Note: the PDK is modified. The flow below ran on ASAP7 with modified .lib files, in which the cells' delays, pin capacitances and power were randomly rescaled. The results are therefore not those of the original ASAP7. The other PDK files (.lef, .gds, wire RC) are unchanged.

File: src/rtl/graphics_pkg.sv
// graphics_pkg -- shared definitions for the command sequencer.
//   OP_CLEAR / OP_ASSIGN_COLOR / OP_SHOW : command opcodes
//   state_t                              : sequencer state encoding
//   FB_PIXELS_DEFAULT                    : frame-buffer size (640x400)
//   pack_color()                         : builds the 10-bit {Y,Cb,Cr} palette word
package graphics_pkg;

    localparam logic [7:0] OP_CLEAR        = 8'h10;
    localparam logic [7:0] OP_ASSIGN_COLOR = 8'h11;
    localparam logic [7:0] OP_SHOW         = 8'h12;

    localparam int FB_PIXELS_DEFAULT = 256000;

    typedef enum logic [1:0] {
        ST_IDLE,
        ST_COLLECT,
        ST_CLEAR,
        ST_SWITCH_WAIT
    } state_t;

    function automatic logic [9:0] pack_color(input logic [3:0] y,
                                              input logic [2:0] cb,
                                              input logic [2:0] cr);
        return {y, cb, cr};
    endfunction

endpackage

File: src/rtl/command_sequencer_if.sv
// command_sequencer_if -- command input and pixel/palette output bundle.
//   op_code_in/op_code_valid_in      : command byte + 1-cycle strobe
//   operand_in/operand_valid_in      : operand byte + 1-cycle strobe
//   pixel_write_*                    : frame-buffer write port
//   pixel_write_buffer_ready_in      : buffer swap allowed
//   switch_write_buffer_out          : 1-cycle swap request
//   assign_color_*                   : palette write port
//   busy_out / dropped_out           : status
// Modports: master = command source / sink of results, slave = sequencer.
interface command_sequencer_if #(
    parameter int ADDR_WIDTH = 18
);
    logic [7:0]            op_code_in;
    logic                  op_code_valid_in;
    logic [7:0]            operand_in;
    logic                  operand_valid_in;
    logic [ADDR_WIDTH-1:0] pixel_write_address_out;
    logic [3:0]            pixel_write_data_out;
    logic                  pixel_write_enable_out;
    logic                  pixel_write_buffer_ready_in;
    logic                  switch_write_buffer_out;
    logic                  assign_color_enable_out;
    logic [3:0]            assign_color_index_out;
    logic [9:0]            assign_color_value_out;
    logic                  busy_out;
    logic                  dropped_out;

    modport master (
        output op_code_in, op_code_valid_in, operand_in, operand_valid_in,
        output pixel_write_buffer_ready_in,
        input  pixel_write_address_out, pixel_write_data_out, pixel_write_enable_out,
        input  switch_write_buffer_out,
        input  assign_color_enable_out, assign_color_index_out, assign_color_value_out,
        input  busy_out, dropped_out
    );

    modport slave (
        input  op_code_in, op_code_valid_in, operand_in, operand_valid_in,
        input  pixel_write_buffer_ready_in,
        output pixel_write_address_out, pixel_write_data_out, pixel_write_enable_out,
        output switch_write_buffer_out,
        output assign_color_enable_out, assign_color_index_out, assign_color_value_out,
        output busy_out, dropped_out
    );
endinterface

File: src/rtl/fill_address_generator.sv
// fill_address_generator -- walks address 0..count-1, one per cycle.
//   clock_in, reset_n_in : clock, synchronous active-low reset
//   start                : begin a new sweep (address 0 visible next cycle)
//   count                : number of addresses in a sweep
//   address, enable      : registered write address and strobe
//   done                 : high in the cycle the final address is presented
module fill_address_generator #(
    parameter int ADDR_WIDTH = 18
) (
    input  logic                  clock_in,
    input  logic                  reset_n_in,
    input  logic                  start,
    input  logic [ADDR_WIDTH-1:0] count,
    output logic [ADDR_WIDTH-1:0] address,
    output logic                  enable,
    output logic                  done
);

    assign done = enable && (address == count - 1'b1);

    always_ff @(posedge clock_in) begin
        if (!reset_n_in) begin
            enable  <= 1'b0;
            address <= '0;
        end else if (start) begin
            enable  <= 1'b1;
            address <= '0;
        end else if (done) begin
            // Address parks at 0 once the sweep ends.
            enable  <= 1'b0;
            address <= '0;
        end else if (enable) begin
            address <= address + 1'b1;
        end
    end

endmodule

File: src/rtl/command_sequencer.sv
// command_sequencer -- decodes a byte command stream into frame-buffer
// clears, palette writes and buffer-swap requests.
//   clock_in    : system clock (rising edge)
//   reset_n_in  : synchronous active-low reset
//   bus         : command_sequencer_if.slave (commands in, writes/status out)
// Build option: CMD_SEQ_FILL_OPERAND_EN -- when defined, CLEAR takes one
// operand whose low nibble is the fill index; otherwise CLEAR fills with 0.
module command_sequencer
    import graphics_pkg::*;
#(
    parameter int FB_PIXELS  = FB_PIXELS_DEFAULT,
    parameter int ADDR_WIDTH = 18
) (
    input  logic               clock_in,
    input  logic               reset_n_in,
    command_sequencer_if.slave bus
);

    localparam logic [ADDR_WIDTH-1:0] FILL_COUNT = ADDR_WIDTH'(FB_PIXELS);

    state_t                state;
    logic [1:0]            operand_count;
    logic [3:0]            color_index;
    logic [3:0]            color_y;
    logic [2:0]            color_cb;
    logic                  op_accept;
    logic                  operand_accept;
    logic                  fill_operand_pending;
    logic                  fill_start;
    logic                  fill_done;
    logic                  fill_enable;
    logic [ADDR_WIDTH-1:0] fill_address;
    logic [3:0]            fill_index_next;

    // An opcode in COLLECT resynchronises: it is decoded exactly as in IDLE.
    assign op_accept      = bus.op_code_valid_in &&
                            (state == ST_IDLE || state == ST_COLLECT);
    // An opcode in the same cycle wins over the operand.
    assign operand_accept = bus.operand_valid_in && !bus.op_code_valid_in &&
                            (state == ST_COLLECT);

`ifdef CMD_SEQ_FILL_OPERAND_EN
    logic collect_fill;
    assign fill_operand_pending = collect_fill;
    assign fill_start           = operand_accept && collect_fill;
    assign fill_index_next      = bus.operand_in[3:0];
`else
    assign fill_operand_pending = 1'b0;
    assign fill_start           = op_accept && (bus.op_code_in == OP_CLEAR);
    assign fill_index_next      = 4'd0;
`endif

    fill_address_generator #(
        .ADDR_WIDTH (ADDR_WIDTH)
    ) u_fill (
        .clock_in   (clock_in),
        .reset_n_in (reset_n_in),
        .start      (fill_start),
        .count      (FILL_COUNT),
        .address    (fill_address),
        .enable     (fill_enable),
        .done       (fill_done)
    );

    assign bus.pixel_write_address_out = fill_address;
    assign bus.pixel_write_enable_out  = fill_enable;

    always_ff @(posedge clock_in) begin
        if (!reset_n_in) begin
            state                        <= ST_IDLE;
            operand_count                <= 2'd0;
            color_index                  <= 4'd0;
            color_y                      <= 4'd0;
            color_cb                     <= 3'd0;
`ifdef CMD_SEQ_FILL_OPERAND_EN
            collect_fill                 <= 1'b0;
`endif
            bus.pixel_write_data_out     <= 4'd0;
            bus.switch_write_buffer_out  <= 1'b0;
            bus.assign_color_enable_out  <= 1'b0;
            bus.assign_color_index_out   <= 4'd0;
            bus.assign_color_value_out   <= 10'd0;
            bus.busy_out                 <= 1'b0;
            bus.dropped_out              <= 1'b0;
        end else begin
            bus.assign_color_enable_out <= 1'b0;
            bus.switch_write_buffer_out <= 1'b0;
            if (fill_start) begin
                bus.pixel_write_data_out <= fill_index_next;
            end

            case (state)
                ST_IDLE, ST_COLLECT: begin
                    if (op_accept) begin
                        operand_count <= 2'd0;
                        case (bus.op_code_in)
                            OP_CLEAR: begin
`ifdef CMD_SEQ_FILL_OPERAND_EN
                                state        <= ST_COLLECT;
                                collect_fill <= 1'b1;
`else
                                state        <= ST_CLEAR;
`endif
                                bus.busy_out <= 1'b1;
                            end
                            OP_ASSIGN_COLOR: begin
                                state        <= ST_COLLECT;
`ifdef CMD_SEQ_FILL_OPERAND_EN
                                collect_fill <= 1'b0;
`endif
                                bus.busy_out <= 1'b1;
                            end
                            OP_SHOW: begin
                                state        <= ST_SWITCH_WAIT;
                                bus.busy_out <= 1'b1;
                            end
                            default: begin
                                // No-op in IDLE; abandons a partial collection.
                                state        <= ST_IDLE;
                                bus.busy_out <= 1'b0;
                            end
                        endcase
                    end else if (operand_accept) begin
                        if (fill_operand_pending) begin
                            state <= ST_CLEAR;
                        end else begin
                            operand_count <= operand_count + 2'd1;
                            case (operand_count)
                                2'd0:    color_index <= bus.operand_in[3:0];
                                2'd1:    color_y     <= bus.operand_in[7:4];
                                2'd2:    color_cb    <= bus.operand_in[7:5];
                                default: begin
                                    bus.assign_color_enable_out <= 1'b1;
                                    bus.assign_color_index_out  <= color_index;
                                    bus.assign_color_value_out  <=
                                        pack_color(color_y, color_cb, bus.operand_in[7:5]);
                                    operand_count <= 2'd0;
                                    state         <= ST_IDLE;
                                    bus.busy_out  <= 1'b0;
                                end
                            endcase
                        end
                    end
                end
                ST_CLEAR: begin
                    if (bus.op_code_valid_in) begin
                        bus.dropped_out <= 1'b1;
                    end
                    if (fill_done) begin
                        state        <= ST_IDLE;
                        bus.busy_out <= 1'b0;
                    end
                end
                ST_SWITCH_WAIT: begin
                    if (bus.op_code_valid_in) begin
                        bus.dropped_out <= 1'b1;
                    end
                    if (bus.pixel_write_buffer_ready_in) begin
                        bus.switch_write_buffer_out <= 1'b1;
                        state                       <= ST_IDLE;
                        bus.busy_out                <= 1'b0;
                    end
                end
                default: begin
                    state        <= ST_IDLE;
                    bus.busy_out <= 1'b0;
                end
            endcase
        end
    end

endmodule

File: src/flat_wrapper.sv
// flat-port wrapper written by rule: the top's interface ports become plain ports
module command_sequencer_flat import graphics_pkg::*;
#(
    parameter int FB_PIXELS  = FB_PIXELS_DEFAULT,
    parameter int ADDR_WIDTH = 18
)
  (clock_in, reset_n_in, bus_op_code_in, bus_op_code_valid_in, bus_operand_in, bus_operand_valid_in, bus_pixel_write_buffer_ready_in, bus_pixel_write_address_out, bus_pixel_write_data_out, bus_pixel_write_enable_out, bus_switch_write_buffer_out, bus_assign_color_enable_out, bus_assign_color_index_out, bus_assign_color_value_out, bus_busy_out, bus_dropped_out);
  command_sequencer_if #(.ADDR_WIDTH(ADDR_WIDTH)) bus_i ();
  input  logic clock_in;
  input  logic reset_n_in;
  input wire logic [$bits(bus_i.op_code_in)-1:0] bus_op_code_in;
  input wire logic [$bits(bus_i.op_code_valid_in)-1:0] bus_op_code_valid_in;
  input wire logic [$bits(bus_i.operand_in)-1:0] bus_operand_in;
  input wire logic [$bits(bus_i.operand_valid_in)-1:0] bus_operand_valid_in;
  input wire logic [$bits(bus_i.pixel_write_buffer_ready_in)-1:0] bus_pixel_write_buffer_ready_in;
  output wire logic [$bits(bus_i.pixel_write_address_out)-1:0] bus_pixel_write_address_out;
  output wire logic [$bits(bus_i.pixel_write_data_out)-1:0] bus_pixel_write_data_out;
  output wire logic [$bits(bus_i.pixel_write_enable_out)-1:0] bus_pixel_write_enable_out;
  output wire logic [$bits(bus_i.switch_write_buffer_out)-1:0] bus_switch_write_buffer_out;
  output wire logic [$bits(bus_i.assign_color_enable_out)-1:0] bus_assign_color_enable_out;
  output wire logic [$bits(bus_i.assign_color_index_out)-1:0] bus_assign_color_index_out;
  output wire logic [$bits(bus_i.assign_color_value_out)-1:0] bus_assign_color_value_out;
  output wire logic [$bits(bus_i.busy_out)-1:0] bus_busy_out;
  output wire logic [$bits(bus_i.dropped_out)-1:0] bus_dropped_out;
  assign bus_i.op_code_in = bus_op_code_in;
  assign bus_i.op_code_valid_in = bus_op_code_valid_in;
  assign bus_i.operand_in = bus_operand_in;
  assign bus_i.operand_valid_in = bus_operand_valid_in;
  assign bus_i.pixel_write_buffer_ready_in = bus_pixel_write_buffer_ready_in;
  assign bus_pixel_write_address_out = bus_i.pixel_write_address_out;
  assign bus_pixel_write_data_out = bus_i.pixel_write_data_out;
  assign bus_pixel_write_enable_out = bus_i.pixel_write_enable_out;
  assign bus_switch_write_buffer_out = bus_i.switch_write_buffer_out;
  assign bus_assign_color_enable_out = bus_i.assign_color_enable_out;
  assign bus_assign_color_index_out = bus_i.assign_color_index_out;
  assign bus_assign_color_value_out = bus_i.assign_color_value_out;
  assign bus_busy_out = bus_i.busy_out;
  assign bus_dropped_out = bus_i.dropped_out;
  command_sequencer #(.FB_PIXELS(FB_PIXELS), .ADDR_WIDTH(ADDR_WIDTH)) u_core (.clock_in(clock_in), .reset_n_in(reset_n_in), .bus(bus_i));
endmodule
File: config.mk
export PLATFORM = asap7
export DESIGN_NAME = command_sequencer_flat
export DESIGN_NICKNAME = d
export VERILOG_FILES = /design/src/rtl/graphics_pkg.sv /design/src/rtl/command_sequencer_if.sv /design/src/rtl/fill_address_generator.sv /design/src/rtl/command_sequencer.sv /design/src/flat_wrapper.sv
export SDC_FILE = /design/constraint.sdc
export NUM_CORES = 1
export LEC_CHECK = 0
export ABC_AREA = 1
export BC_NLDM_LIB_FILES = /design/modified/asap7sc7p5t_AO_RVT_FF_nldm_211120.lib /design/modified/asap7sc7p5t_INVBUF_RVT_FF_nldm_220122.lib /design/modified/asap7sc7p5t_OA_RVT_FF_nldm_211120.lib /design/modified/asap7sc7p5t_SIMPLE_RVT_FF_nldm_211120.lib /design/modified/asap7sc7p5t_SEQ_RVT_FF_nldm_220123.lib
export BUFFER_PORTS_ARGS = -buffer_cell BUFx2_ASAP7_75t_R
export CORE_MARGIN = 1
export CORE_UTILIZATION = 56
export CORNER = BC
export DETAILED_ROUTE_END_ITERATION = 8
export PLACE_DENSITY = 0.82
export SYNTH_ARGS = -nofsm -noshare
export SYNTH_HDL_FRONTEND = slang
export SYNTH_SLANG_ARGS = --single-unit
File: constraint.sdc
# times in ps, capacitances in fF
create_clock -name clock_in -period 390 [get_ports clock_in]
set_clock_uncertainty 10 [all_clocks]
set_input_delay 19.5 -clock clock_in [delete_from_list [all_inputs] [get_ports clock_in]]
set_output_delay 19.5 -clock clock_in [all_outputs]
set_load 3 [all_outputs]
File: asap7_excerpts/config.mk
# Some lines of asap7/config.mk
# The design's config.mk overrides what is set with ?=.
export DONT_USE_CELLS          = *x1p*_ASAP7* *xp*_ASAP7*
export DONT_USE_CELLS          += SDF* ICG*
export PLACE_DENSITY ?= 0.60
export MIN_ROUTING_LAYER       ?= M2
export MIN_CLK_ROUTING_LAYER   ?= M4
export MAX_ROUTING_LAYER       ?= M7
File: asap7_excerpts/tech.lef
# Some lines of asap7/lef/asap7_tech_1x_201209.lef
LAYER M2
  TYPE ROUTING ;
  DIRECTION HORIZONTAL ;
  WIDTH 0.018 ;
  PITCH 0.045 0.036 ;
END M2
LAYER M3
  TYPE ROUTING ;
  DIRECTION VERTICAL ;
  PITCH 0.036 ;
  WIDTH 0.018 ;
END M3
LAYER M4
  TYPE ROUTING ;
  DIRECTION HORIZONTAL ;
  PITCH 0.048 ;
  WIDTH 0.024 ;
END M4
LAYER M5
  TYPE ROUTING ;
  DIRECTION VERTICAL ;
  PITCH 0.048 ;
  WIDTH 0.024 ;
END M5
LAYER M6
  TYPE ROUTING ;
  DIRECTION HORIZONTAL ;
  PITCH 0.064 ;
  WIDTH 0.032 ;
END M6
LAYER M7
  TYPE ROUTING ;
  DIRECTION VERTICAL ;
  PITCH 0.064 ;
  WIDTH 0.032 ;
  TYPE ROUTING ;
  DIRECTION VERTICAL ;
END M7
# Some lines of asap7/lef/asap7sc7p5t_28_R_1x_220121a.lef
SITE asap7sc7p5t
  CLASS CORE ;
  SIZE 0.054 BY 0.270 ;
END asap7sc7p5t
File: asap7_excerpts/setRC.tcl
# Some lines of asap7/setRC.tcl
# Resistance in kohm and capacitance in fF, per um of wire. Final timing uses extracted values instead.
set_layer_rc -layer M2 -resistance 4.62311E-02 -capacitance 1.84542E-01
set_layer_rc -layer M3 -resistance 3.63251E-02 -capacitance 1.53955E-01
set_layer_rc -layer M4 -resistance 2.03083E-02 -capacitance 1.89434E-01
set_layer_rc -layer M5 -resistance 1.93005E-02 -capacitance 1.71593E-01
set_layer_rc -layer M6 -resistance 1.18619E-02 -capacitance 1.76146E-01
set_layer_rc -layer M7 -resistance 1.25311E-02 -capacitance 1.47030E-01
set_wire_rc -signal -resistance 3.23151E-02 -capacitance 1.73323E-01
set_wire_rc -clock -resistance 5.13971E-02 -capacitance 1.44549E-01
File: asap7_excerpts/modified/cells.lib
/* modified .lib: these are not the original PDK's values */
/* An excerpt, not the whole library; the values are the modified ones that the flow read. Cells:
   for some kinds of gate, the type with the most instances after synthesis of run 1. It also covers
   part of the worst setup path after synthesis of run 1. Some of that path's arcs have their delay
   table, with only the index points near the path's slews and loads. The other tables are samples,
   cut to their first index points. All files have the units and conditions of the first. Everything
   else is left out. */
/* /design/modified/asap7sc7p5t_AO_RVT_FF_nldm_211120.lib (modified) */
library (asap7sc7p5t_AO_RVT_FF_nldm_211120) {
  delay_model : table_lookup;
  capacitive_load_unit (1,ff);
  leakage_power_unit : "1pW";
  time_unit : "1ps";
  voltage_unit : "1V";
  nom_voltage : 0.77;
  lu_table_template (delay_template_7x7_x1) {
    variable_1 : input_net_transition;
    variable_2 : total_output_net_capacitance;
  }
  power_lut_template (power_template_7x7_x1) {
    variable_1 : input_transition_time;
    variable_2 : total_output_net_capacitance;
  }
  cell (AO21x1_ASAP7_75t_R) {
    area : 0.08748;
    leakage_power () {
      value : 215.7;
    }
    pin (Y) {
      direction : output;
      function : "(A1 * A2) + (B)";
      max_capacitance : 46.08;
      internal_power () {
        related_pin : "B";
        when : "(!A1 * !A2)";
        rise_power (power_template_7x7_x1) {
          index_1 ("5, 10");
          index_2 ("0.72, 1.44");
          values ( \
            "0.143247, 0.149986", \
            "0.136369, 0.141915" \
          );
        }
      }
    }
    pin (A1) {
      direction : input;
      capacitance : 0.669609;
    }
    pin (A2) {
      direction : input;
      capacitance : 0.684907;
    }
    pin (B) {
      direction : input;
      capacitance : 0.68522;
    }
  }
  cell (AOI21x1_ASAP7_75t_R) {
    area : 0.11664;
    pin (Y) {
      direction : output;
      function : "(!A1 * !B) + (!A2 * !B)";
      max_capacitance : 23.04;
      timing () {
        related_pin : "A1";
        timing_sense : negative_unate;
        timing_type : combinational;
        cell_rise (delay_template_7x7_x1) {
          index_1 ("5, 10, 20, 40");
          index_2 ("5.76, 11.52");
          values ( \
            "22.1712, 38.2626", \
            "23.4607, 39.6149", \
            "26.0091, 42.2399", \
            "30.8982, 47.2806" \
          );
        }
      }
    }
    pin (A1) {
      direction : input;
      capacitance : 1.33897;
    }
    pin (A2) {
      direction : input;
      capacitance : 1.17695;
    }
    pin (B) {
      direction : input;
      capacitance : 1.34095;
    }
  }
}
/* /design/modified/asap7sc7p5t_INVBUF_RVT_FF_nldm_220122.lib (modified) */
library (asap7sc7p5t_INVBUF_RVT_FF_nldm_211120) {
  lu_table_template (delay_template_7x7_x1) {
    variable_1 : input_net_transition;
    variable_2 : total_output_net_capacitance;
  }
  cell (BUFx2_ASAP7_75t_R) {
    area : 0.0729;
    leakage_power () {
      value : 240.931;
    }
    pin (Y) {
      direction : output;
      function : "A";
      max_capacitance : 92.16;
    }
    pin (A) {
      direction : input;
      capacitance : 0.761695;
    }
  }
  cell (BUFx6f_ASAP7_75t_R) {
    area : 0.1458;
    pin (Y) {
      direction : output;
      function : "A";
      max_capacitance : 184.32;
      timing () {
        related_pin : "A";
        timing_sense : positive_unate;
        timing_type : combinational;
        cell_rise (delay_template_7x7_x1) {
          index_1 ("40, 80");
          index_2 ("5.76, 11.52, 23.04, 46.08");
          values ( \
            "22.7785, 26.1062, 32.1266, 43.7777", \
            "27.8941, 31.3329, 37.3627, 48.8733" \
          );
        }
      }
    }
    pin (A) {
      direction : input;
      capacitance : 1.75977;
    }
  }
  cell (INVx1_ASAP7_75t_R) {
    area : 0.04374;
    leakage_power () {
      value : 45.3365;
    }
    pin (Y) {
      direction : output;
      function : "!A";
      max_capacitance : 46.08;
    }
    pin (A) {
      direction : input;
      capacitance : 0.909342;
    }
  }
  cell (INVx4_ASAP7_75t_R) {
    area : 0.08748;
    pin (Y) {
      direction : output;
      function : "!A";
      max_capacitance : 184.32;
      timing () {
        related_pin : "A";
        timing_sense : negative_unate;
        timing_type : combinational;
        cell_fall (delay_template_7x7_x1) {
          index_1 ("40, 80, 160");
          index_2 ("5.76, 11.52");
          values ( \
            "20.9934, 30.5402", \
            "26.4906, 39.125", \
            "32.9403, 49.7462" \
          );
        }
      }
    }
    pin (A) {
      direction : input;
      capacitance : 3.44909;
    }
  }
}
/* /design/modified/asap7sc7p5t_OA_RVT_FF_nldm_211120.lib (modified) */
library (asap7sc7p5t_OA_RVT_FF_nldm_211120) {
  lu_table_template (delay_template_7x7_x1) {
    variable_1 : input_net_transition;
    variable_2 : total_output_net_capacitance;
  }
  cell (OA21x2_ASAP7_75t_R) {
    area : 0.10206;
    leakage_power () {
      value : 176.406;
    }
    pin (Y) {
      direction : output;
      function : "(A1 * B) + (A2 * B)";
      max_capacitance : 92.16;
      timing () {
        related_pin : "A1";
        timing_sense : positive_unate;
        timing_type : combinational;
        cell_rise (delay_template_7x7_x1) {
          index_1 ("5, 10, 20");
          index_2 ("1.44, 2.88, 5.76");
          values ( \
            "28.562, 33.1833, 41.0991", \
            "31.2308, 35.8532, 43.7629", \
            "36.3477, 40.9225, 48.8161" \
          );
        }
      }
    }
    pin (A1) {
      direction : input;
      capacitance : 0.810048;
    }
    pin (A2) {
      direction : input;
      capacitance : 0.849522;
    }
    pin (B) {
      direction : input;
      capacitance : 0.833581;
    }
  }
}
/* /design/modified/asap7sc7p5t_SIMPLE_RVT_FF_nldm_211120.lib (modified) */
library (asap7sc7p5t_SIMPLE_RVT_FF_nldm_250407) {
  lu_table_template (delay_template_7x7) {
    variable_1 : input_net_transition;
    variable_2 : total_output_net_capacitance;
  }
  power_lut_template (power_template_7x7) {
    variable_1 : input_transition_time;
    variable_2 : total_output_net_capacitance;
  }
  cell (AND3x4_ASAP7_75t_R) {
    area : 0.20412;
    cell_leakage_power : 250.998;
    leakage_power () {
      value : 250.998;
    }
    pin (Y) {
      direction : output;
      function : "(A * B * C)";
      max_capacitance : 184.32;
      timing () {
        related_pin : "A";
        timing_sense : positive_unate;
        timing_type : combinational;
        cell_rise (delay_template_7x7) {
          index_1 ("5, 10, 20");
          index_2 ("2.88, 5.76");
          values ( \
            "28.1707, 32.5698", \
            "30.2114, 34.6085", \
            "34.3354, 38.7147" \
          );
        }
      }
    }
    pin (A) {
      direction : input;
      capacitance : 1.18293;
    }
    pin (B) {
      direction : input;
      capacitance : 1.13437;
    }
    pin (C) {
      direction : input;
      capacitance : 1.17305;
    }
  }
  cell (NAND2x1_ASAP7_75t_R) {
    area : 0.08748;
    cell_leakage_power : 123.409;
    leakage_power () {
      value : 123.409;
    }
    pin (Y) {
      direction : output;
      function : "(!A) + (!B)";
      max_capacitance : 46.08;
      internal_power () {
        related_pin : "B";
        rise_power (power_template_7x7) {
          index_1 ("5, 10, 20");
          index_2 ("0.72, 1.44, 2.88");
          values ( \
            "0.419567, 0.458722, 0.494549", \
            "0.38267, 0.416641, 0.456155", \
            "0.369626, 0.389949, 0.417213" \
          );
        }
      }
    }
    pin (A) {
      direction : input;
      capacitance : 1.28399;
    }
    pin (B) {
      direction : input;
      capacitance : 1.28585;
    }
  }
  cell (NAND3x2_ASAP7_75t_R) {
    area : 0.2916;
    pin (Y) {
      direction : output;
      function : "(!A) + (!B) + (!C)";
      max_capacitance : 92.16;
      timing () {
        related_pin : "B";
        timing_sense : negative_unate;
        timing_type : combinational;
        cell_rise (delay_template_7x7) {
          index_1 ("10, 20, 40, 80");
          index_2 ("2.88, 5.76");
          values ( \
            "14.8246, 19.4223", \
            "18.5834, 23.2134", \
            "24.5416, 30.3163", \
            "33.3028, 40.8467" \
          );
        }
      }
    }
    pin (A) {
      direction : input;
      capacitance : 3.44041;
    }
    pin (B) {
      direction : input;
      capacitance : 3.35692;
    }
    pin (C) {
      direction : input;
      capacitance : 3.11459;
    }
  }
  cell (NOR2x1_ASAP7_75t_R) {
    area : 0.08748;
    cell_leakage_power : 101.838;
    leakage_power () {
      value : 101.838;
    }
    pin (Y) {
      direction : output;
      function : "(!A * !B)";
      max_capacitance : 46.08;
      timing () {
        related_pin : "A";
        timing_sense : negative_unate;
        timing_type : combinational;
        cell_rise (delay_template_7x7) {
          index_1 ("5, 10");
          index_2 ("0.72, 1.44");
          values ( \
            "13.3856, 17.1124", \
            "15.79, 19.6357" \
          );
        }
      }
    }
    pin (A) {
      direction : input;
      capacitance : 1.53611;
    }
    pin (B) {
      direction : input;
      capacitance : 1.55691;
    }
  }
  cell (OR2x2_ASAP7_75t_R) {
    area : 0.08748;
    cell_leakage_power : 174.082;
    leakage_power () {
      value : 174.082;
    }
    pin (Y) {
      direction : output;
      function : "(A) + (B)";
      max_capacitance : 92.16;
      timing () {
        related_pin : "A";
        timing_sense : positive_unate;
        timing_type : combinational;
        cell_rise (delay_template_7x7) {
          index_1 ("5, 10");
          index_2 ("1.44, 2.88");
          values ( \
            "26.7105, 31.1149", \
            "29.629, 34.022" \
          );
        }
      }
    }
    pin (A) {
      direction : input;
      capacitance : 0.792284;
    }
    pin (B) {
      direction : input;
      capacitance : 0.789418;
    }
  }
  cell (TIELOx1_ASAP7_75t_R) {
    area : 0.04374;
    cell_leakage_power : 2.90682;
    leakage_power () {
      value : 2.90682;
    }
    pin (L) {
      direction : output;
      function : "0";
    }
  }
  cell (XOR2x1_ASAP7_75t_R) {
    area : 0.17496;
    cell_leakage_power : 401.833;
    leakage_power () {
      value : 401.833;
    }
    pin (Y) {
      direction : output;
      function : "(A * !B) + (!A * B)";
      max_capacitance : 46.08;
      timing () {
        related_pin : "A";
        timing_sense : non_unate;
        timing_type : combinational;
        cell_rise (delay_template_7x7) {
          index_1 ("5, 10");
          index_2 ("0.72, 1.44, 2.88");
          values ( \
            "9.83866, 12.2266, 16.8474", \
            "11.2091, 13.6079, 18.2641" \
          );
        }
      }
    }
    pin (A) {
      direction : input;
      capacitance : 1.71745;
    }
    pin (B) {
      direction : input;
      capacitance : 1.71389;
    }
  }
}
/* /design/modified/asap7sc7p5t_SEQ_RVT_FF_nldm_220123.lib (modified) */
library (asap7sc7p5t_SEQ_RVT_FF_nldm_220123) {
  lu_table_template (delay_template_7x7) {
    variable_1 : input_net_transition;
    variable_2 : total_output_net_capacitance;
  }
  power_lut_template (passive_power_template_7x1) {
    variable_1 : input_transition_time;
  }
  cell (DFFHQNx1_ASAP7_75t_R) {
    area : 0.2916;
    leakage_power () {
      value : 299.889;
    }
    pin (QN) {
      direction : output;
      function : "IQN";
      max_capacitance : 46.08;
      timing () {
        related_pin : "CLK";
        timing_sense : non_unate;
        timing_type : rising_edge;
        cell_rise (delay_template_7x7) {
          index_1 ("5, 10");
          index_2 ("5.76, 11.52");
          values ( \
            "53.7155, 70.3121", \
            "55.3377, 71.9479" \
          );
        }
      }
    }
    pin (CLK) {
      direction : input;
      capacitance : 0.558551;
      internal_power () {
        when : "(!D * !QN)";
        fall_power (passive_power_template_7x1) {
          index_1 ("5, 10, 20");
          values ( \
            "1.01461, 1.00642, 0.999135" \
          );
        }
      }
    }
    pin (D) {
      direction : input;
      capacitance : 0.664844;
    }
    ff (IQN,IQNN) {
      clocked_on : "CLK";
      next_state : "!D";
    }
  }
}
Results with the modified .lib:
### The excerpt's cells in the synthesized netlist of run 1

Instances and area
* INVx1: count 53, area of all instances 2.318 um2
* DFFHQNx1: count 52, area of all instances 15.163 um2
* NAND2x1: count 37, area of all instances 3.237 um2
* AO21x1: count 36, area of all instances 3.149 um2
* AOI21x1: count 30, area of all instances 3.499 um2
* OA21x2: count 11, area of all instances 1.123 um2
* BUFx2: count 9, area of all instances 0.656 um2
* NOR2x1: count 7, area of all instances 0.612 um2
* AND3x4: count 6, area of all instances 1.225 um2
* NAND3x2: count 4, area of all instances 1.166 um2
* INVx4: count 3, area of all instances 0.262 um2
* OR2x2: count 2, area of all instances 0.175 um2
* XOR2x1: count 1, area of all instances 0.175 um2
* BUFx6f: count 1, area of all instances 0.146 um2
* TIELOx1: count 1, area of all instances 0.044 um2
* types not in the excerpt (17): count 54, area of all instances 5.978 um2
* all cells: count 307, area of all instances 38.929 um2

### Slew, load and delay along the worst setup path after synthesis of run 1

No wires, ideal clock.

* kind: register to register
* clock arrival at the launching flip-flop: 0.0 ps

Arc by arc
* DFFHQNx1: arc CLK to QN, transitions rise to rise, input slew 0.0 ps, fanout 3, load 6.25 fF, arc delay 53.5 ps
* INVx5: arc A to Y, transitions rise to fall, input slew 46.6 ps, fanout 4, load 8.34 fF, arc delay 23.6 ps
* NAND3x2: arc A to Y, transitions fall to rise, input slew 30.0 ps, fanout 4, load 8.28 fF, arc delay 28.4 ps
* INVx4: arc A to Y, transitions rise to fall, input slew 41.8 ps, fanout 6, load 7.80 fF, arc delay 24.7 ps
* NAND3x2: arc B to Y, transitions fall to rise, input slew 31.0 ps, fanout 3, load 5.02 fF, arc delay 25.8 ps
* INVx3: arc A to Y, transitions rise to fall, input slew 32.0 ps, fanout 3, load 2.71 fF, arc delay 15.2 ps
* AOI21x1: arc A1 to Y, transitions fall to rise, input slew 18.8 ps, fanout 9, load 10.94 fF, arc delay 40.3 ps
* BUFx6f: arc A to Y, transitions rise to rise, input slew 74.4 ps, fanout 10, load 12.22 fF, arc delay 31.0 ps
* AND3x4: arc A to Y, transitions rise to rise, input slew 19.1 ps, fanout 1, load 0.66 fF, arc delay 30.6 ps

* arrival: 273.0 ps
* data required time: 364.1 ps
* path slack: 91.1 ps

Results with the modified .lib:
==> results of run 1 <==
[synthesized netlist by cell type]
| cell | n |
|---|---|
| AND2x2 | 4 |
| AND2x4 | 1 |
| AND3x1 | 6 |
| AND3x4 | 6 |
| AND4x1 | 2 |
| AO211x2 | 1 |
| AO21x1 | 36 |
| AO31x2 | 1 |
| AOI21x1 | 30 |
| AOI22x1 | 1 |
| BUFx2 | 9 |
| BUFx6f | 1 |
| DFFHQNx1 | 52 |
| INVx1 | 53 |
| INVx2 | 13 |
| INVx3 | 3 |
| INVx4 | 3 |
| INVx5 | 2 |
| INVx6 | 1 |
| INVx8 | 2 |
| NAND2x1 | 37 |
| NAND2x2 | 2 |
| NAND3x1 | 10 |
| NAND3x2 | 4 |
| NOR2x1 | 7 |
| NOR2x2 | 3 |
| OA211x2 | 1 |
| OA21x2 | 11 |
| OR2x2 | 2 |
| OR4x1 | 1 |
| TIELOx1 | 1 |
| XOR2x1 | 1 |
[worst paths after layout]
check	cells past startpoint	to	slack [ps]
worst max-delay path	8	u_core.u_fill.address[2]	65
worst min-delay path	3	u_core.bus.assign_color_enable_out	5
worst max register to register	8	u_core.u_fill.address[2]	65
worst min register to register	1	u_core.bus.assign_color_value_out[4]	25
[area by class of cell]
| class | instances | share of cell area [%] |
|---|---|---|
| clock buffer | 6 | 0.936 |
| tap | 60 | 3.74 |
| inverter | 77 | 8.92 |
| timing repair buffer | 83 | 13.1 |
| clock inverter | 2 | 0.374 |
| tie | 4 | 0.374 |
| sequential | 52 | 32.4 |
| multi-input combinational | 167 | 40.1 |
[per-stage QoR]
stage                     total power, W  setup WS, ps  instances  utilization, %
after global routing            0.000431          53.7        451            69.8
final                           0.000423          64.8        451            69.8
after floorplan                 0.000311          91.1        310               -
after global placement          0.000317          73.9        421            66.5
after detailed placement        0.000318          71.0        421            66.5
after CTS                       0.000424          65.1        451            69.8
[metal layers]
layer  part of all wire, %  track usage [%]  vias up
M2                      38             16.0     1367
M1                       -                -     1106
M4                     7.9             2.92       37
M7                       0                0        -
M3                      50             15.9      112
M6                       0                0        0
M5                     4.6             2.96        0
[state kept, by name, indices dropped and copies added (netlist names)]
signal / count
u_core.color_y: 4
u_core.bus.dropped_out: 1
u_core.bus.busy_out: 1
u_core.bus.assign_color_index_out: 4
u_core.state: 2
u_core.operand_count: 2
u_core.bus.switch_write_buffer_out: 1
u_core.color_index: 4
u_core.bus.assign_color_enable_out: 1
u_core.u_fill.address: 18
u_core.bus.assign_color_value_out: 10
u_core.u_fill.enable: 1
u_core.color_cb: 3
[power groups by stage]
stage          combinational (W)  clock, W  sequential (W)
2_1_floorplan          0.0000204         0        0.000290
3_3_place_gp           0.0000271         0        0.000290
3_5_place_dp           0.0000272         0        0.000290
4_1_cts                0.0000330  0.000111        0.000280
5_1_grt                0.0000344  0.000116        0.000280
6_report               0.0000331  0.000109        0.000280
[cell families after synthesis]
logic type	after synthesis	share of synthesized area, %
DFF	52	39.0
and+or+nand+nor	85	25.9
buffers and inverters	87	12.8
AOI/OAI and AO/OA	81	21.8
other	1	0.112
xor gates and xnor gates	1	0.449
[critical path, delay by kind of cell, from the launching register on]
| kind | cells | cell delay (ps) |
|---|---|---|
| AND/OR/NAND/NOR | 3 | 90 |
| AO/OA/AOI/OAI | 1 | 44 |
| buffers and inverters | 4 | 101 |
| flip-flops | 1 | 64 |
==> qor.csv, run 1 <==
metric,value,unit
m3_length,316,um
ant_nets,0,
p_int,0.000331,W
crit_top_cell,NAND3x2,
finalMaxSlewViolations,0,
rr_startpoint,u_core.u_fill.enable,
synth_area,38.9,sq um
tightestPinTransition,87.7,ps
yosysTopAreaCell,DFFHQNx1,
multiInputGateArea,18.7,sq um
whs,5.06,ps
synth_cell_types,32,
fmax,3080,MHz
m2Wirelength,238,um
io-pin-count,62,
dieArea,107,sq um
port-buffer-count,57,
relSlewSlack,72.6,%
post_dp_cell_area,44.5,sq um
critical_path_class,reg -> reg,
coreArea,66.9,sq um
grt_remaining_overflow,0,
slowest_stage,DFFHQNx1,
slowest_delay,64,ps
clkTransAtPathRegs,42,ps
postSynthAreaPerCell,0.127,sq um
power_frac_seq,66.3,%
crit_fanout,10,
min_period,325,ps
regArea,15.2,sq um
vias_per_cell,5.81,
critPathLaunch,u_core.u_fill.enable,
hold_viol_final,0,
grt_pass1_wl,1120,um
grt_usage,7.76,%
grt_max_degree,26,
fp-row-count,30,
syn2layout_area_growth,20.0,%
ir_drop,2.13,mV
swShare,21.6,%
wl_per_cell,1.41,um
path_cells,"INVx5, NAND3x2, INVx4, NAND3x2, INVx3, AOI21x1, BUFx3, AND3x1",
final_common_cell,BUFx2,
dr.first_iter.drc_count,29,
vias,2622,
wl_m4,50,um
cts_tree,built,
fillCellCount,349,
cts_resized,0,
clk_latency,51,ps
rsz0062_at_grt,false,
layout_common_cells,"85 x BUFx2, 53 x INVx1, 52 x DFFHQNx1, 37 x NAND2x1, 36 x AO21x1",
yosys_warnings,1,
holdCritStartpoint,reset_n_in,
hold_buffers,22,
final_cell_area,46.7,sq um
clockBufferDepth,2,
drcViolationCount,0,
hold_class,in -> reg,
cts_setup_buffers,0,
start_util,58.2,%
ys_top_cells_by_area,"DFFHQNx1 39%, AOI21x1 9.0%, NAND2x1 8.3%",
cp.arrival,355,ps
die_height,10.3,um
drt_pre_antenna_iters,2,
dp.final_hpwl,496,um
p_switching,0.0000914,W
seq_area_frac_synth,39.0,%
setup_viol,0,
period_share,83.4,%
setup.worst_path.start_class,flop,
grt_pass1_vias,2675,
drive_gt1_share,38.6,%
place.gp.congestion,0.527,
cts_buffers,5,
nNetsFinal,411,
clock_sinks,52,
power_density,9040,mW/mm^2
finalSetupTns,0,ps
die_x,10.3,um
crit_path_end_kind,flop,
wirelength,634,um
cap_viol_max_count,0,
cts_root_buf,BUFx2,
power_frac_comb,7.8,%
leakage,59.7,nW
crit_required,420,ps
synthCells,307,
antennaDiodeCount,0,
ys_ff_latch,52,
p_clk_share,25.9,%
status,finished clean,
synth_top_area_share,39.0,%
h-tree-depth,2,
No activity file was read; power rests on OpenSTA's default activity.
==> inputs of run 2 (changes only) <==
- ABC_AREA: 1 -> 0
- CORE_UTILIZATION: 56 -> 54
- PLACE_DENSITY: 0.82 -> 0.81
- clock period: 390 -> 310 ps (I/O delays scaled with it)
Results with the modified .lib:
==> run 2 against run 1 <==
The run now ends with negative setup slack unresolved. Fmax is 6.1% lower. Global-route usage hardly changed. Total power is 24% higher. Routed wire length is 8.4% lower. Count of clock-buffer cells in the layout is 1 lower. Area after synthesis is 17% lower. Critical path depth is 2 lower. Final cell count is 7.8% lower. Utilization is 3.5 points higher. Via count is 5.3% lower. Register-to-register slack worse by 100 ps. Largest power group unchanged.
==> qor.csv, run 2 <==
metric,value,unit,change
setup.worst_path.start_class,flop,,
multiInputGateArea,14.7,sq um,-21%
violations,negative setup slack,,
cp.arrival,384,ps,+29 ps
p_int,0.000412,W,+25%
synth-async-reset-ratio,0,%,unchanged
fmax,2890,MHz,-6.1%
drt_pre_antenna_iters,3,,+1
clk_latency,52,ps,about the same
finalSetupTns,-415,ps,-415 ps
drive_gt1_share,49.7,%,+11 points
antennaDiodeCount,0,,unchanged
final_common_cell,BUFx2,,
dr.first_iter.drc_count,33,,+14%
wl_per_cell,1.40,um,-0.65%
netlist_top_cells_count,"52 x DFFHQNx1, 46 x INVx1, 36 x NAND2x1",,
clockBufferDepth,2,,unchanged
nNetsFinal,380,,-7.5%
final_cell_area,42.8,sq um,-8.4%
relSlewSlack,66.5,%,-6.1 points
hold_viol_final,0,,unchanged
coreArea,58.4,sq um,-13%
dieArea,95.1,sq um,-11%
wirelength,581,um,-8.4%
cap_viol_max_count,0,,unchanged
cts_root_buf,BUFx2,,
ys_ff_latch,52,,unchanged
synthCells,251,,-18%
p_switching,0.000111,W,+22%
ys_top_cells_by_area,"DFFHQNx1 47%, NAND2x1 9.7%, OA211x2 9.3%",,
post_dp_cell_area,40.4,sq um,-9.3%
synth_most_common_cell,DFFHQNx1,,
critical_path_class,reg -> reg,,
die_x,9.75,um,-5.6%
top_register,u_core.u_fill.address,,
synth_area,32.5,sq um,-17%
crit_required,348,ps,-72 ps
rsz0062_at_grt,true,,
clock_sinks,52,,unchanged
place.gp.congestion,0.513,,-2.6%
dp.final_hpwl,440,um,-11%
cts_buffers,5,,unchanged
reg_top3,"u_core.u_fill.address: 18 flops, u_core.bus.assign_color_value_out: 10 flops",,
power.total,0.000524,W,+24%
syn2layout_area_growth,31.9,%,
fin_ws,-36.3,ps,-101 ps
port-buffer-count,57,,unchanged
tightestPinTransition,107,ps,+19.6 ps
yosysTopAreaCell,DFFHQNx1,,
grt_remaining_overflow,0,,unchanged
synth_cell_types,29,,-9.4%
ys.flop_type,DFFHQNx1,,
fp-row-count,28,,-6.7%
clkTransAtPathRegs,44,ps,+2 ps
power_frac_seq,67.3,%,+1.0 points
hold_class,in -> reg,,
regToRegSetupSlack,-36,ps,-101 ps
min_period,346,ps,+21.1 ps
ir_drop,3.59,mV,+68%
layout_common_cells,"78 x BUFx2, 51 x DFFHQNx1, 45 x INVx1, 36 x NAND2x1, 34 x BUFx3",,
largest_reg_flops,18,,unchanged
p_clk_share,26.5,%,+0.6 points
synth_top_area_share,46.7,%,+7.7 points
start_util,55.6,%,-2.6 points
power_frac_comb,6.3,%,-1.5 points
fillCellCount,311,,-11%
vias_per_cell,5.97,,+2.6%
regArea,15.2,sq um,about the same
seq_area_frac_synth,46.7,%,+7.7 points
cts_tree,built,,
vias,2482,,-5.3%
place_inst,387,,-8.1%
stdcell_count,416,,-7.8%
swShare,21.3,%,-0.38 points
crit_fanout,3,,-7
period_share,112,%,+28 points
ant_nets,0,,unchanged
status,"finished, violations left",,
grt_usage,7.78,%,+0.024 points
setup_viol,20,,+20
drcViolationCount,0,,unchanged
grt_pass1_vias,2319,,-13%
h-tree-depth,2,,unchanged
finalMaxSlewViolations,0,,unchanged
leakage,66.3,nW,+11%
place_ws,-40.7,ps,-112 ps
postSynthAreaPerCell,0.129,sq um,+2.0%
power_density,12200,mW/mm^2,+35%
grt_max_degree,36,,+38%
crit_path_end_kind,flop,,
grt_pass1_wl,988,um,-11%
yosys_warnings,1,,unchanged
die_height,9.75,um,-5.6%
io-pin-count,62,,unchanged
==> run 2: changes by cell type after synthesis, sizes merged, moves of 9 or more <==
cell / change
AO21: -32
INV: -31
AOI21: -28
OA211: +25
NAND3: -14
OR3: +10
OA21: -9
==> run 2: worst max-delay path, stage by stage (launching register included) <==
cell and delay (ps):
DFFHQNx1 49, OR5x2 85, OR3x2 57, OR3x2 59, BUFx3 21, AO21x1 19
OA211x2 41
==> run 2: cell families after synthesis <==
kind of cell | synth area share, %
AO/OA/AOI/OAI | 13.9
XOR/XNOR | 2.96
buffers and inverters | 8.89
flip-flops | 46.7
other | 0.135
AND/OR/NAND/NOR | 27.4
==> run 2: final cells by class <==
class | count | share of cell area [%]
repair buffers | 108 | 19.7
multi-input cells | 142 | 34.4
tie cells | 4 | 0.409
flip-flops and latches | 52 | 35.4
clock buffers | 5 | 0.851
well taps | 56 | 3.81
inverters | 46 | 4.77
clock inverters | 3 | 0.579
==> run 2: power by group through the flow <==
stage	logic [W]	registers, W	clock network [W]
after floorplan	0.0000166	0.000366	0
after global placement	0.0000263	0.000365	0
after detailed placement	0.0000264	0.000365	0
after CTS	0.0000322	0.000352	0.000139
after global routing	0.0000341	0.000353	0.000146
final	0.0000328	0.000352	0.000139
==> run 2: final timing paths <==
kind | from | to | cells after the start
setup / recovery | u_core.u_fill.address[2] | u_core.state[1] | 6
setup reg to reg | u_core.u_fill.address[2] | u_core.state[1] | 6
hold reg to reg | u_core.bus.busy_out | u_core.bus.busy_out | 2
hold / removal | bus_operand_in[4] | u_core.color_y[0] | 3
==> run 2: layer usage <==
layer | GRT usage [%] | vias to the layer above | routed length [um]
M1 | - | 1036 | -
M2 | 16.7 | 1276 | 238
M3 | 15.0 | 133 | 266
M4 | 2.87 | 37 | 46
M5 | 3.52 | 0 | 30
M6 | 0 | 0 | 0
M7 | 0 | - | 0
==> run 2: what timing repair did <==
action	in CTS	in global routing
pin swaps	9	3
gates cloned	0	1
endpoints found under the hold margin	15	0
setup buffers	3	1
hold buffers	16	0
endpoints found under the setup margin	20	22
resized for setup	2	1
==> run 2: through the flow <==
stage	hold WS [ps]	utilization, %
finish	3.62	73.4
floorplan	9.04	-
CTS	3.07	73.0
detailed placement	26.7	69.2
global route	0.930	73.4
global placement	27.0	69.2
==> inputs of run 3 (changes only) <==
- MAX_ROUTING_LAYER: default -> M5
Results with the modified .lib:
==> run 3 against run 2 <==
The run still ends with negative setup slack unresolved. Flip-flop and latch count unchanged. Via count fell by 1.4%. Combinational power grew 2%. Sequential share of layout area down 0.14 points. Sequential power about the same. Final cell count grew 0.24%. Total power down 3.5%. Clock power is 14% lower. Utilization up 0.30 points. Final area is 0.41% higher. Die area did not move.
==> qor.csv, run 3 (synthesis results as in run 2) <==
metric,value,unit,change
status,"finished, violations left",,
violations,negative setup slack,,
cts_root_buf,BUFx2,,
reg_top3,"u_core.u_fill.address: 18 flops, u_core.bus.assign_color_value_out: 10 flops",,
start_util,55.6,%,unchanged
final_common_cell,BUFx2,,
coreArea,58.4,sq um,unchanged
p_clk_share,23.8,%,-2.7 points
period_share,111,%,-0.37 points
dieArea,95.1,sq um,unchanged
place_ws,-39.6,ps,+1.16 ps
fin_ws,-35.1,ps,+1.16 ps
nNetsFinal,382,,+0.53%
relSlewSlack,66.2,%,-0.31 points
reg2reg_to,u_core.u_fill.address[15],,
power.total,0.000505,W,-3.5%
vias_per_cell,5.87,,-1.6%
leakage,66.9,nW,+0.93%
min_period,345,ps,-1.16 ps
critical_path_class,reg -> reg,,
die_x,9.75,um,unchanged
drcViolationCount,0,,unchanged
largest_reg_flops,18,,unchanged
wirelength,593,um,+2.1%
dp.final_hpwl,441,um,+0.34%
clock_sinks,52,,unchanged
power_density,11800,mW/mm^2,-3.9%
clk_latency,50,ps,-2 ps
clockBufferDepth,2,,unchanged
h-tree-depth,2,,unchanged
finalSetupTns,-492,ps,-76.5 ps
top_register,u_core.u_fill.address,,
cp.arrival,373,ps,-11 ps
ant_nets,0,,unchanged
rsz0062_at_grt,true,,
rr_startpoint,u_core.u_fill.address[3],,
cts_tree,built,,
p_switching,0.000101,W,-9.7%
slowest_delay,85,ps,about the same
grt_remaining_overflow,0,,unchanged
fmax,2900,MHz,+0.33%
cap_viol_max_count,0,,unchanged
path_cells,"OR5x2, OR4x1, BUFx3, OR3x1, OAI21x1, AND3x1",,
p_int,0.000405,W,-1.9%
crit_required,338,ps,-10 ps
grt_pass1_vias,2369,,+2.2%
ir_drop,2.92,mV,-19%
place_inst,387,,unchanged
drive_gt1_share,49.6,%,-0.14 points
cp_top_family,simple AND/OR/NAND/NOR gates,,
whs_endpoint,u_core.color_index[1],,
regToRegSetupSlack,-35,ps,about the same
whs_path_depth,3,,unchanged
io-pin-count,62,,unchanged
wl_per_cell,1.42,um,+1.8%
grt_usage,10.3,%,+2.6 points
slowest_stage,OR5x2,,
dr.first_iter.drc_count,41,,+24%
cts_buffers,5,,unchanged
crit_fanout,6,,+3
die_height,9.75,um,unchanged
port-buffer-count,57,,unchanged
drt_pre_antenna_iters,3,,unchanged
syn2layout_area_growth,32.4,%,
power_frac_comb,6.6,%,+0.3 points
layout_common_cells,"78 x BUFx2, 51 x DFFHQNx1, 45 x INVx1, 36 x NAND2x1, 35 x BUFx3",,
finalMaxSlewViolations,0,,unchanged
grt_max_degree,38,,+5.6%
vias,2447,,-1.4%
place.gp.congestion,0.566,,+10%
hold_viol_final,0,,unchanged
setup_viol,20,,unchanged
cp_num_buf_inv,1,,unchanged
fp-row-count,28,,unchanged
grt_pass1_wl,1010,um,+1.8%
swShare,19.9,%,-1.4 points
final_util,73.7,%,+0.30 points
clkTransAtPathRegs,38,ps,-6 ps
setup.worst_path.start_class,flop,,
crit_path_end_kind,flop,,
stdcell_count,417,,+0.24%
r2r_cells,6,,unchanged
tightestPinTransition,108,ps,+0.977 ps
power_frac_seq,69.6,%,+2.3 points
hold_class,in -> reg,,
antennaDiodeCount,0,,unchanged
holdCritStartpoint,bus_operand_in[1],,
run 3: final cells by class:
cell class | count | area, sq um
Clock buffer | 5 | 0.365
Clock inverter | 2 | 0.131
Inverter | 46 | 2.04
Multi-Input combinational cell | 143 | 14.9
Timing Repair Buffer | 109 | 8.53
Sequential cell | 52 | 15.2
Tie cell | 4 | 0.175
Tap cell | 56 | 1.63
Fill cell | 327 | 15.4
run 3: worst max path at each step:
stage,depth (start not counted),start,endpoint
floorplan,6,u_core.u_fill.enable,u_core.u_fill.address[0]
global placement,5,u_core.u_fill.address[3],u_core.u_fill.address[4]
detailed placement,5,u_core.u_fill.address[3],u_core.u_fill.address[4]
CTS,6,u_core.u_fill.address[3],u_core.u_fill.address[15]
global route,6,u_core.u_fill.address[3],u_core.u_fill.address[15]
finish,6,u_core.u_fill.address[3],u_core.u_fill.address[15]
run 3: power by group through the flow:
stage	combinational [W]	clock (W)	sequential, W
after floorplan	0.0000166	0	0.000366
after detailed placement	0.0000263	0	0.000365
after CTS	0.0000332	0.000121	0.000352
after global placement	0.0000263	0	0.000365
final	0.0000333	0.000120	0.000352
after global routing	0.0000346	0.000127	0.000352
run 3: what timing repair did:
item                       in CTS  in global routing
pin swaps                       9                  3
setup buffers                   3                  2
gates resized for setup         2                  2
setup endpoints to repair      19                 24
gates cloned                    2                  0
hold endpoints to repair       15                  0
hold buffers                   16                  0
run 3: metal layers:
layer | vias up | routed length, um | GRT usage, %
M1 | 1041 | - | -
M2 | 1254 | 247 | 17.8
M3 | 115 | 279 | 15.2
M4 | 37 | 35 | 2.40
M5 | 0 | 30 | 3.43
M6 | 0 | 0 | -
M7 | - | 0 | -
run 3: worst min-delay path: stages:
cell and delay, ps:
BUFx2 12, BUFx2 14, OA211x2 38
run 3: stage by stage:
stage                     instance area, sq um  hold WS, ps
after floorplan                           32.8         9.04
after global placement                    40.4         27.0
after detailed placement                  40.4         26.7
after CTS                                 42.7         5.03
after global routing                      43.0         3.74
final                                     43.0         6.06
